$ cat src/rtl/imm_extend_pipe.sv
// rtl/imm_extend_pipe.sv - pipelined sign/zero/upper immediate extender with stall/flush slots
// Define IMM_EXT_LOAD_EN to turn modes 1xx into LB/LBU/LH/LHU extension of ld_word.
module imm_extend_pipe #(
  parameter int IN_W      = 16,
  parameter int OUT_W     = 32,
  parameter int STAGES    = 1,
  parameter int LUI_SHIFT = 16
) (
  input  logic             clock,
  input  logic             reset,
  input  logic             in_valid,
  input  logic [2:0]       mode,
  input  logic [IN_W-1:0]  data_in,
  input  logic [OUT_W-1:0] ld_word,
  input  logic [1:0]       byte_off,
  input  logic             stall,
  input  logic             flush,
  output logic             out_valid,
  output logic [OUT_W-1:0] out_data
);

  logic [OUT_W-1:0] sign_ext;
  logic [OUT_W-1:0] zero_ext;
  logic [OUT_W-1:0] upper_ext;
  logic [OUT_W-1:0] result;

  assign sign_ext  = OUT_W'($signed(data_in));
  assign zero_ext  = OUT_W'(data_in);
  assign upper_ext = OUT_W'(data_in) << LUI_SHIFT;

`ifdef IMM_EXT_LOAD_EN
  logic [31:0] lw32;
  logic [7:0]  ld_byte;
  logic [15:0] ld_half;

  assign lw32    = ld_word[31:0];
  assign ld_half = byte_off[1] ? lw32[31:16] : lw32[15:0];

  always_comb begin
    ld_byte = lw32[7:0];
    case (byte_off)
      2'd1:    ld_byte = lw32[15:8];
      2'd2:    ld_byte = lw32[23:16];
      2'd3:    ld_byte = lw32[31:24];
      default: ld_byte = lw32[7:0];
    endcase
  end
`else
  // Load lanes are only wired up in the load-extension build.
  logic unused_load;
  assign unused_load = ^{ld_word, byte_off};
`endif

  always_comb begin
    result = sign_ext;
    case (mode)
      3'b000:  result = sign_ext;
      3'b001:  result = zero_ext;
      3'b010:  result = upper_ext;
      3'b011:  result = '0;
`ifdef IMM_EXT_LOAD_EN
      3'b100:  result = OUT_W'($signed(ld_byte));
      3'b101:  result = OUT_W'(ld_byte);
      3'b110:  result = OUT_W'($signed(ld_half));
      3'b111:  result = OUT_W'(ld_half);
`endif
      default: result = sign_ext;
    endcase
  end

  logic [STAGES-1:0] slot_valid;
  logic [OUT_W-1:0]  slot_data [STAGES];

  // Flush clears only the valids; data registers keep their contents.
  always_ff @(posedge clock or posedge reset) begin
    if (reset) begin
      slot_valid <= '0;
      for (int k = 0; k < STAGES; k++) slot_data[k] <= '0;
    end else if (flush) begin
      slot_valid <= '0;
    end else if (!stall) begin
      slot_valid[0] <= in_valid;
      slot_data[0]  <= result;
      for (int k = 1; k < STAGES; k++) begin
        slot_valid[k] <= slot_valid[k-1];
        slot_data[k]  <= slot_data[k-1];
      end
    end
  end

  assign out_valid = slot_valid[STAGES-1];
  assign out_data  = slot_data[STAGES-1];

endmodule

$ cat config.mk
export PLATFORM = ihp-sg13g2
export DESIGN_NAME = imm_extend_pipe
export DESIGN_NICKNAME = d
export VERILOG_FILES = /design/src/rtl/imm_extend_pipe.sv
export SDC_FILE = /design/constraint.sdc
export NUM_CORES = 1
export LEC_CHECK = 0
export CAP_MARGIN = 20
export CORE_ASPECT_RATIO = 0.9
export CORE_MARGIN = 25
export CORE_UTILIZATION = 55
export CTS_CLUSTER_SIZE = 5
export DETAILED_ROUTE_END_ITERATION = 7
export DONT_BUFFER_PORTS = 1
export PLACE_DENSITY = 0.75
export SYNTH_ARGS = -nofsm -noshare
export SYNTH_HDL_FRONTEND = slang
export SYNTH_SLANG_ARGS = --single-unit
$ cat constraint.sdc
create_clock -name clock -period 1.6 [get_ports clock]
set_input_delay 0.24 -clock clock [delete_from_list [all_inputs] [get_ports clock]]
set_output_delay 0.24 -clock clock [all_outputs]
set_load 0.02 [all_outputs]
$ cat ihp-sg13g2_excerpts/config.mk
# From ihp-sg13g2/config.mk (excerpt)
# A value set with ?= is a default, which the design's own settings replace.
export DONT_USE_CELLS += \
sg13g2_lgcp_1 \
sg13g2_sighold \
sg13g2_slgcp_1 \
sg13g2_dfrbp_2
export IO_PLACER_V ?= Metal2
export IO_PLACER_H ?= Metal3
export CORE_MARGIN ?= 17.5
export PLACE_DENSITY ?= 0.65
export MIN_ROUTING_LAYER    ?= Metal2
export MAX_ROUTING_LAYER    ?= Metal5
$ cat ihp-sg13g2_excerpts/tech.lef
# From ihp-sg13g2/lef/sg13g2_tech.lef (excerpt)
LAYER Metal1
  TYPE ROUTING ;
  DIRECTION HORIZONTAL ;
  PITCH 0.42 ;
  WIDTH 0.16 ;
END Metal1
LAYER Metal2
  TYPE ROUTING ;
  DIRECTION VERTICAL ;
  PITCH 0.48 ;
  WIDTH 0.20 ;
END Metal2
LAYER Metal3
  TYPE ROUTING ;
  DIRECTION HORIZONTAL ;
  PITCH 0.42 ;
  WIDTH 0.20 ;
END Metal3
LAYER Metal4
  TYPE ROUTING ;
  DIRECTION VERTICAL ;
  PITCH 0.48 ;
  WIDTH 0.20 ;
END Metal4
LAYER Metal5
  TYPE ROUTING ;
  DIRECTION HORIZONTAL ;
  PITCH 0.42 ;
  WIDTH 0.20 ;
END Metal5
# From ihp-sg13g2/lef/sg13g2_stdcell.lef (excerpt)
SITE CoreSite
  CLASS CORE ;
  SIZE 0.48 BY 3.78 ;
END CoreSite
$ cat ihp-sg13g2_excerpts/setRC.tcl
# From ihp-sg13g2/setRC.tcl (excerpt)
# Resistance in kohm and capacitance in pF, per um of wire. Final timing uses extracted values instead.
set_layer_rc -layer Metal2 -resistance 2.53519E-03 -capacitance 1.69121E-04
set_layer_rc -layer Metal3 -resistance 1.54329E-03 -capacitance 1.82832E-04
set_layer_rc -layer Metal4 -resistance 6.31424E-04 -capacitance 1.66454E-04
set_layer_rc -layer Metal5 -resistance 6.84051E-04 -capacitance 8.57431E-05
set_wire_rc -signal -resistance 2.07259E-03 -capacitance 1.73072E-04
set_wire_rc -clock -resistance 2.48603E-03 -capacitance 1.44812E-04
$ cat ihp-sg13g2_excerpts/cells.lib
/* An excerpt, not the whole library; the values are those that the flow read. It holds, for a
   selection of cell families, the type with the most total area after synthesis of run 1. It also
   covers part of the worst setup path after synthesis of run 1. Delay tables are given for some
   arcs of that path, cut to the rows and columns near its slews and loads. Of an arc's conditions,
   only those that set its delay on the path are kept. The other tables are samples, cut to their
   first index points. Other cells, attributes and tables are omitted. */
/* ihp-sg13g2/lib/sg13g2_stdcell_typ_1p20V_25C.lib */
library (sg13g2_stdcell_typ_1p20V_25C) {
  delay_model : table_lookup;
  capacitive_load_unit (1,pf);
  leakage_power_unit : "1pW";
  time_unit : "1ns";
  voltage_unit : "1V";
  nom_temperature : 25;
  nom_voltage : 1.2;
  operating_conditions (sg13g2_stdcell_typ_1p20V_25C) {
    process : 1;
    temperature : 25;
    voltage : 1.2;
  }
  power_lut_template (POWER_7x7ds1) {
    variable_1 : input_transition_time;
    variable_2 : total_output_net_capacitance;
  }
  lu_table_template (TIMING_DELAY_7x7ds1) {
    variable_1 : input_net_transition;
    variable_2 : total_output_net_capacitance;
  }
  power_lut_template (passive_POWER_7x1ds1) {
    variable_1 : input_transition_time;
  }
  cell (sg13g2_a21oi_2) {
    area : 14.5152;
    pin (Y) {
      direction : "output";
      function : "!((A1*A2)+B1)";
      max_capacitance : 0.6;
      timing () {
        related_pin : "B1";
        timing_sense : negative_unate;
        timing_type : combinational;
        when : "(A1 * !A2)";
        cell_rise (TIMING_DELAY_7x7ds1) {
          index_1 ("0.0186, 0.0966, 0.174");
          index_2 ("0.001, 0.0468");
          values ( \
            "0.0401992, 0.177198", \
            "0.0660543, 0.212434", \
            "0.0811689, 0.246335" \
          );
        }
      }
    }
    pin (A1) {
      direction : "input";
      capacitance : 0.00581304;
    }
    pin (A2) {
      direction : "input";
      capacitance : 0.00608028;
    }
    pin (B1) {
      direction : "input";
      capacitance : 0.00564011;
    }
  }
  cell (sg13g2_a22oi_1) {
    area : 10.8486;
    cell_leakage_power : 138.865;
    pin (Y) {
      direction : "output";
      function : "!((A1*A2)+(B1*B2))";
      max_capacitance : 0.3;
      timing () {
        related_pin : "B1";
        timing_sense : negative_unate;
        timing_type : combinational;
        when : "(A1 * !A2)";
        cell_fall (TIMING_DELAY_7x7ds1) {
          index_1 ("0.0186, 0.0966");
          index_2 ("0.001, 0.0234, 0.039");
          values ( \
            "0.0392895, 0.132523, 0.196442", \
            "0.0650739, 0.169775, 0.234439" \
          );
        }
      }
    }
    pin (A1) {
      direction : "input";
      capacitance : 0.00310361;
    }
    pin (A2) {
      direction : "input";
      capacitance : 0.00309569;
    }
    pin (B1) {
      direction : "input";
      capacitance : 0.00303787;
    }
    pin (B2) {
      direction : "input";
      capacitance : 0.00301539;
    }
  }
  cell (sg13g2_buf_4) {
    area : 14.5152;
    pin (X) {
      direction : "output";
      function : "A";
      max_capacitance : 1.2;
      timing () {
        related_pin : "A";
        timing_sense : positive_unate;
        timing_type : combinational;
        cell_fall (TIMING_DELAY_7x7ds1) {
          index_1 ("0.0186, 0.0966");
          index_2 ("0.001, 0.0936");
          values ( \
            "0.0624446, 0.126646", \
            "0.0998451, 0.165055" \
          );
        }
      }
    }
    pin (A) {
      direction : "input";
      capacitance : 0.00370215;
    }
  }
  cell (sg13g2_buf_8) {
    area : 23.5872;
    pin (X) {
      direction : "output";
      function : "A";
      max_capacitance : 2.4;
      timing () {
        related_pin : "A";
        timing_sense : positive_unate;
        timing_type : combinational;
        cell_rise (TIMING_DELAY_7x7ds1) {
          index_1 ("0.0186, 0.0966, 0.174");
          index_2 ("0.001, 0.1872");
          values ( \
            "0.0558704, 0.128711", \
            "0.0936785, 0.167695", \
            "0.118276, 0.194256" \
          );
        }
      }
    }
    pin (A) {
      direction : "input";
      capacitance : 0.00856578;
    }
  }
  cell (sg13g2_dfrbpq_1) {
    area : 48.9888;
    cell_leakage_power : 510.516;
    pin (Q) {
      direction : "output";
      function : "IQ";
      max_capacitance : 0.3;
    }
    pin (CLK) {
      direction : "input";
      capacitance : 0.00276968;
      internal_power () {
        rise_power (passive_POWER_7x1ds1) {
          index_1 ("0.0186, 0.0966, 0.174");
          values ( \
            "0.0110468, 0.0106605, 0.0106869" \
          );
        }
      }
    }
    pin (D) {
      direction : "input";
      capacitance : 0.00141962;
    }
    pin (RESET_B) {
      direction : "input";
      capacitance : 0.00508666;
    }
    ff (IQ,IQN) {
      clear : "RESET_B'";
      clocked_on : "CLK";
      next_state : "D";
    }
  }
  cell (sg13g2_inv_1) {
    area : 5.4432;
    pin (Y) {
      direction : "output";
      function : "!(A)";
      max_capacitance : 0.3;
      timing () {
        related_pin : "A";
        timing_sense : negative_unate;
        timing_type : combinational;
        cell_rise (TIMING_DELAY_7x7ds1) {
          index_1 ("0.0186, 0.0966");
          index_2 ("0.001, 0.0234");
          values ( \
            "0.0205647, 0.0848969", \
            "0.0398334, 0.127379" \
          );
        }
      }
    }
    pin (A) {
      direction : "input";
      capacitance : 0.00286745;
    }
  }
  cell (sg13g2_nand2_1) {
    area : 7.2576;
    cell_leakage_power : 81.2456;
    pin (Y) {
      direction : "output";
      function : "!(A*B)";
      max_capacitance : 0.3;
      internal_power () {
        related_pin : "B";
        rise_power (POWER_7x7ds1) {
          index_1 ("0.0186, 0.0966, 0.174");
          index_2 ("0.001, 0.0234");
          values ( \
            "0.00191815, 0.00206323", \
            "0.00176814, 0.00192937", \
            "0.00188254, 0.00186873" \
          );
        }
      }
    }
    pin (A) {
      direction : "input";
      capacitance : 0.00288593;
    }
    pin (B) {
      direction : "input";
      capacitance : 0.00297812;
    }
  }
  cell (sg13g2_or2_1) {
    area : 9.072;
    pin (X) {
      direction : "output";
      function : "(A+B)";
      max_capacitance : 0.3;
      timing () {
        related_pin : "A";
        timing_sense : positive_unate;
        timing_type : combinational;
        cell_fall (TIMING_DELAY_7x7ds1) {
          index_1 ("0.0186, 0.0966");
          index_2 ("0.001, 0.0234, 0.039");
          values ( \
            "0.0927283, 0.157376, 0.193404", \
            "0.122088, 0.187558, 0.223618" \
          );
        }
      }
    }
    pin (A) {
      direction : "input";
      capacitance : 0.00246875;
    }
    pin (B) {
      direction : "input";
      capacitance : 0.00229712;
    }
  }
}
# [Cells and area after synthesis of run 1, for the excerpt's cell types]
[synth_cells_by_type] cell_type="dfrbpq_1" n=33 area_um2=1616.6
[synth_cells_by_type] cell_type="nand2_1" n=32 area_um2=232.2
[synth_cells_by_type] cell_type="a22oi_1" n=16 area_um2=173.6
[synth_cells_by_type] cell_type="inv_1" n=19 area_um2=103.4
[synth_cells_by_type] cell_type="buf_8" n=2 area_um2=47.2
[synth_cells_by_type] cell_type="a21oi_2" n=1 area_um2=14.5
[synth_cells_by_type] cell_type="buf_4" n=1 area_um2=14.5
[synth_cells_by_type] cell_type="or2_1" n=1 area_um2=9.1
[synth_cells_by_type] cell_type="types not in the excerpt (8)" n=29 area_um2=259.5
[synth_cells_by_type] cell_type="total" n=134 area_um2=2470.6

# [Slew, load and delay along the worst setup path after synthesis of run 1]
# Ideal clock, no wire load.
[synth_path_start] path_kind="input port to flip-flop" input_arrival_ns=0.2400
[synth_arcs] cell_type="or2_1" pins="A to X" edge_in_out="fall to fall" input_transition_ns=0.0000 fanout=1 load_cap_pF=0.0036 arc_delay_ns=0.0930
[synth_arcs] cell_type="buf_4" pins="A to X" edge_in_out="fall to fall" input_transition_ns=0.0293 fanout=7 load_cap_pF=0.0208 arc_delay_ns=0.0813
[synth_arcs] cell_type="a21oi_2" pins="B1 to Y" edge_in_out="fall to rise" input_transition_ns=0.0311 fanout=7 load_cap_pF=0.0278 arc_delay_ns=0.1253
[synth_arcs] cell_type="buf_8" pins="A to X" edge_in_out="rise to rise" input_transition_ns=0.1401 fanout=10 load_cap_pF=0.0318 arc_delay_ns=0.1199
[synth_arcs] cell_type="a22oi_1" pins="B1 to Y" edge_in_out="rise to fall" input_transition_ns=0.0346 fanout=1 load_cap_pF=0.0028 arc_delay_ns=0.0523
[synth_arcs] cell_type="inv_1" pins="A to Y" edge_in_out="fall to rise" input_transition_ns=0.0572 fanout=1 load_cap_pF=0.0014 arc_delay_ns=0.0315
[synth_capture] arrival_ns=0.7434 required_ns=1.4836 slack_ns=0.7402

==> results of run 1 <==
## cell usage in the layout, fill, tap and decap left out
cell,count
o21ai_1,3
buf_1,11
nand2b_1,1
buf_4,9
nand2_1,32
dfrbpq_1,33
a22oi_1,16
a21oi_1,1
or2_1,1
and4_1,1
inv_1,26
nor2_1,1
nand3_1,16
buf_2,3
a21oi_2,1
## how the worst max path moves through the flow
| stage | startpoint | to | slack, ns | depth (start not counted) |
|---|---|---|---|---|
| after floorplan | reset | out_data[0] | 0.58 | 1 |
| after global placement | flush | out_data[24] | 0.52 | 5 |
| after detailed placement | flush | out_data[28] | 0.50 | 5 |
| after CTS | flush | out_data[28] | 0.72 | 5 |
| after global routing | flush | out_data[24] | 0.64 | 5 |
| final | flush | out_data[28] | 0.73 | 5 |
## cell type report
cell class	instances	area, sq um	area share
clock inverters	7	38.1	0.0144
repair buffers	14	107	0.0406
clock buffers	9	131	0.0495
flip-flops and latches	33	1620	0.613
multi-input cells	73	642	0.243
inverters	19	103	0.0392
## critical path, stage by stage
cell     delay (ns)
nor2_1         0.08
and4_1         0.30
buf_1          0.21
nand2_1        0.08
nand3_1        0.05
## registers in the layout, indices dropped and copies added, names as in the netlist
register and count:
out_valid 1, out_data 32
## routing by layer
metal	global-route usage	routed length (um)
Metal4	0	117
Metal3	0.0854	2320
Metal2	0.132	2600
Metal5	0	0
## cells in the mapped netlist
| library cell | n |
|---|---|
| dfrbpq_1 | 33 |
| nand2_1 | 32 |
| inv_1 | 19 |
| a22oi_1 | 16 |
| nand3_1 | 16 |
| buf_1 | 4 |
| o21ai_1 | 3 |
| buf_2 | 2 |
| buf_8 | 2 |
| a21oi_1 | 1 |
| a21oi_2 | 1 |
| and4_1 | 1 |
| buf_4 | 1 |
| nand2b_1 | 1 |
| nor2_1 | 1 |
| or2_1 | 1 |
## cell families (layout without fill, tap and decap cells)
logic type,count (synthesis),in the layout,share of synthesized area
AO/OA/AOI/OAI,21,21,0.0908
buffers and inverters,28,49,0.0859
flip-flops,33,33,0.654
AND/OR/NAND/NOR,52,52,0.169
## where the power goes
group / total (mW) / switching (mW) / internal (mW)
logic: 0.0910 / 0.0524 / 0.0386
registers: 1.35 / 0.108 / 1.24
clock network: 0.419 / 0.200 / 0.219
total: 1.86 / 0.361 / 1.50
## through the flow
| step | cell area [sq um] | hold WS [ns] |
|---|---|---|
| after global routing | 2640 | 0.0510 |
| after global placement | 2470 | 0.295 |
| final | 2640 | 0.0731 |
| after detailed placement | 2470 | 0.303 |
| after floorplan | 2470 | 0.293 |
| after CTS | 2640 | 0.0612 |
==> metrics.md, run 1 <==
| Metric | Value |
|---|---|
| Cts hold-fix bufs | `0` |
| Setup violators final | `0` |
| Largest fanout on the critical path | `8` |
| Reg-to-reg endpoint | `out_data[12]` |
| Vias post-DR | `972` |
| Tmin final | `0.872 ns` |
| Final worst path period share | `0.545` |
| Final std cells w/o fill | `155` |
| Number of top-level pins | `91` |
| Status | `completed` |
| Drt pass-1 iters | `4` |
| Post-synthesis cell area | `2470 sq um` |
| PwrDens | `705 nW/um^2` |
| Initial Util | `0.583` |
| Max-slew violations | `0` |
| Skew final | `0 ns` |
| Drt total wl | `5040 um` |
| R2R setup slack | `1.08 ns` |
| Synth Register Bits | `33` |
| Die Ht | `114 um` |
| Post-synthesis net count | `192` |
| Skew-Pair Late Insertion Delay | `0.22 ns` |
| Routed len/inst | `32.5 um` |
| Dpl cells | `139` |
| Tightest Hold Check Type | `primary input to register` |
| Setup ws final | `0.728 ns` |
| Max-fanout violation count | `0` |
| Initial antenna violation count | `0` |
| Worst-Margin Slew | `0.320 ns` |
| Pin count of the biggest net entering global routing | `9` |
| Clock slew at reported path FFs | `0.04 ns` |
| Critical Path RT | `1.69 ns` |
| Area share of the largest cell type after synthesis | `0.654` |
| Port Buf Inserts | `0` |
| Max transition margin | `0.872` |
| DIE WIDTH | `121 um` |
| CP Class | `primary input to register` |
| Post-route DRC | `0` |
| Top cells by area, synth | `dfrbpq_1, nand2_1, a22oi_1, nand3_1, inv_1` |
| Reg2reg start | `out_data[12]` |
| Total grt overflow | `0` |
| Antenna-violating nets left | `0` |
| Leak | `112 nW` |
| All-Layer GR Usage | `0.0530` |
| H-tree levels | `3` |
| Post-CTS setup buffer count | `0` |
| Crit end category | `register` |
| Clk root buf | `buf_4` |
| Via/cell ratio | `6.27` |
| Post-cts resize count | `0` |
| CTS sink cnt | `33` |
| Fin. Hold Viols | `0` |
| Yosys cell types | `16` |
| Site row count | `16` |
| CORE AREA | `4240 sq um` |
| Tap Count | `0` |
| Syn_area_per_cell | `18.4 sq um` |
| Sequential share of the synthesized area | `0.654` |
| First-pass GRT wire length | `7250 um` |
| CP Launch Type | `primary input` |
| Fin nets | `208` |
| Setup TNS | `0 ns` |
| Synthesized instance count | `134` |
| CTS tree | `built` |
| Number of inserted diodes | `0` |
| Synth-to-Final Area Change | `6.75%` |
| DIE AREA | `13700 sq um` |
| RSZ-0062 raised after global routing | `false` |
| Initial DRC Count | `77` |
| Fraction of layout cells with a size suffix above 1 | `0.0839` |
| Hold Crit Depth | `1` |
| Core Util, Final | `0.622` |
| Worst IR Drop VDD | `7880 uV` |
| Max-cap viol count | `0` |
| Worst slack at placement | `0.495 ns` |
| Fillcell total | `225` |
| Yosys warns | `1` |
| Total power | `1.86 mW` |
| CTS Buf Count | `9` |
| Vias in the first global route | `985` |
| Fmax achieved | `1.15 GHz` |
| Worst hold start | `flush` |
| Placer Congestion | `0.538` |
| CTS max path bufs | `2` |
| WHS Endpoint | `out_valid` |
| Worst Path Arrival | `0.97 ns` |
| R2r worst-path depth | `2` |
| Post-DP HPWL | `4110 um` |
| Synth area leader | `dfrbpq_1` |
(Power assumes the default switching activity.)
==> run 2: changes to the inputs <==
--- a/config.mk
+++ b/config.mk
@@ -8,7 +8,7 @@
 export CAP_MARGIN = 20
 export CORE_ASPECT_RATIO = 0.9
 export CORE_MARGIN = 25
-export CORE_UTILIZATION = 55
+export CORE_UTILIZATION = 53
 export CTS_CLUSTER_SIZE = 5
 export DETAILED_ROUTE_END_ITERATION = 7
 export DONT_BUFFER_PORTS = 1
==> constraint.sdc (replaced) <==
create_clock -name clock -period 0.8 [get_ports clock]
set_input_delay 0.12 -clock clock [delete_from_list [all_inputs] [get_ports clock]]
set_output_delay 0.12 -clock clock [all_outputs]
set_load 0.02 [all_outputs]
==> metrics.md, run 2 (synthesis results as in run 1) <==
| Metric | Value |
|---|---|
| Status | `completed` |
| Worst Path Arrival | `0.47 ns` |
| Max-slew violations | `0` |
| Post-route DRC | `0` |
| Area of placed instances | `2560 sq um` |
| Fraction of layout cells with a size suffix above 1 | `0.119` |
| Die Ht | `115 um` |
| Tmin final | `0.593 ns` |
| Crit path launch | `out_data[4]` |
| Via/cell ratio | `6.14` |
| Pin count of the biggest net entering global routing | `9` |
| Total power | `3.75 mW` |
| Final worst path period share | `0.741` |
| Number of top-level pins | `91` |
| Reg2reg start | `out_data[4]` |
| R2R setup slack | `0.28 ns` |
| Vias post-DR | `977` |
| Setup TNS | `0 ns` |
| CORE AREA | `4330 sq um` |
| Number of flip-flops in the largest register | `32` |
| Port Buf Inserts | `0` |
| Vias in the first global route | `1064` |
| Largest fanout on the critical path | `2` |
| Initial DRC Count | `65` |
| CP Launch Type | `register` |
| Number of inserted diodes | `0` |
| Reg power frac | `0.722` |
| Drt total wl | `5380 um` |
| Worst hold start | `stall` |
| Worst-Margin Slew | `0.209 ns` |
| Critical Path RT | `0.68 ns` |
| Most common cell after layout, fill and taps aside | `dfrbpq_1` |
| GR Util Metal2 | `0.146` |
| Crit end category | `output pin` |
| Max transition margin | `0.917` |
| Max-cap viol count | `0` |
| Fin. Hold Viols | `0` |
| Setup violators final | `0` |
| Leak | `114 nW` |
| Worst IR Drop VDD | `10600 uV` |
| CTS Buf Count | `9` |
| DIE AREA | `14000 sq um` |
| Most frequent cells in the layout | `dfrbpq_1, nand2_1, inv_1, a22oi_1, nand3_1` |
| CP Class | `register to output pin` |
| Sw frac | `0.194` |
| DIE WIDTH | `122 um` |
| R2r worst-path depth | `2` |
| Initial Util | `0.571` |
| First-pass GRT wire length | `8010 um` |
| CTS max path bufs | `2` |
| Max-fanout violation count | `0` |
| Drt pass-1 iters | `4` |
| CTS sink cnt | `33` |
| Placer Congestion | `0.509` |
| Logic pwr share | `0.056` |
| CTS tree | `built` |
| Skew-Pair Late Insertion Delay | `0.21 ns` |
| Post-cts resize count | `0` |
| H-tree levels | `3` |
| WHS Endpoint | `out_valid` |
| Wire length on Metal4 | `68 um` |
| Antenna-violating nets left | `0` |
| Post-DP HPWL | `4330 um` |
| Gr busiest metal | `Metal2` |
| Metal2 wire length | `2960 um` |
| Switching power | `728 uW` |
| All-Layer GR Usage | `0.0559` |
| Core Util, Final | `0.634` |
| Metal3 routed WL | `2350 um` |
| Total grt overflow | `0` |
| Post-route cell area | `2740 sq um` |
| Reg-to-reg endpoint | `out_data[4]` |
| Clock network power share | `0.222` |
| Site row count | `16` |
| Routed len/inst | `33.8 um` |
| Hold Crit Depth | `2` |
| Initial antenna violation count | `0` |
| Skew final | `0 ns` |
| Tap Count | `0` |
| Tightest Hold Check Type | `primary input to register` |
| Clock slew at reported path FFs | `0.04 ns` |
| Metal3 Track Usage GR | `0.0853` |
| Int Pwr | `3.02 mW` |
| Synth-to-Final Area Change | `10.9%` |
| Fin nets | `212` |
| Clk root buf | `buf_4` |
| RSZ-0062 raised after global routing | `false` |
| GR Util Metal4 | `0` |
| PwrDens | `1370 nW/um^2` |
| Fmax achieved | `1.69 GHz` |
run 2: changes by cell type in the layout (fill, tap and decap cells not counted), sizes merged:
cell         delta
buf             +3
dlygate4sd3     +1
run 2: final cells by class:
type,instances,area [sq um]
clock buffer,9,131
clock inverter,7,38.1
fill,219,1580
inverter,19,105
multi-input combinational,73,642
sequential,33,1620
timing repair buffer,18,209
run 2: metrics by stage:
step           setup WS, ns  hold slack, ns  instances
2_1_floorplan        0.0602           0.173        134
3_3_place_gp         0.0411           0.175        142
3_5_place_dp         0.0199           0.176        142
4_1_cts               0.194         0.00153        159
5_1_grt               0.175        0.000259        159
6_report              0.207          0.0101        159
run 2: metal layers:
layer / vias to the layer above / share of wire
Metal1: 513 / -
Metal2: 444 / 0.55
Metal3: 20 / 0.44
Metal4: 0 / 0.013
Metal5: - / 0
run 2: what timing repair did:
item | 4_1_cts | 5_1_grt
setup buffers | 0 | 0
hold buffers | 1 | 0
endpoints found under the hold margin | 1 | 0
run 2: power groups by stage:
stage	logic, mW	registers [mW]	clock network [mW]
final	0.209	2.70	0.833
after global routing	0.239	2.73	0.926
after CTS	0.209	2.72	0.858
after detailed placement	0.206	2.74	0
after global placement	0.190	2.73	0
after floorplan	0.149	2.68	0
run 2: worst max-delay path by stage:
| stage | depth (start not counted) | to | slack [ns] |
|---|---|---|---|
| finish | 0 | out_data[4] | 0.21 |
| global route | 0 | out_data[27] | 0.18 |
| CTS | 0 | out_data[27] | 0.19 |
| detailed placement | 5 | out_data[20] | 0.02 |
| global placement | 5 | out_data[23] | 0.04 |
| floorplan | 6 | out_data[10] | 0.06 |
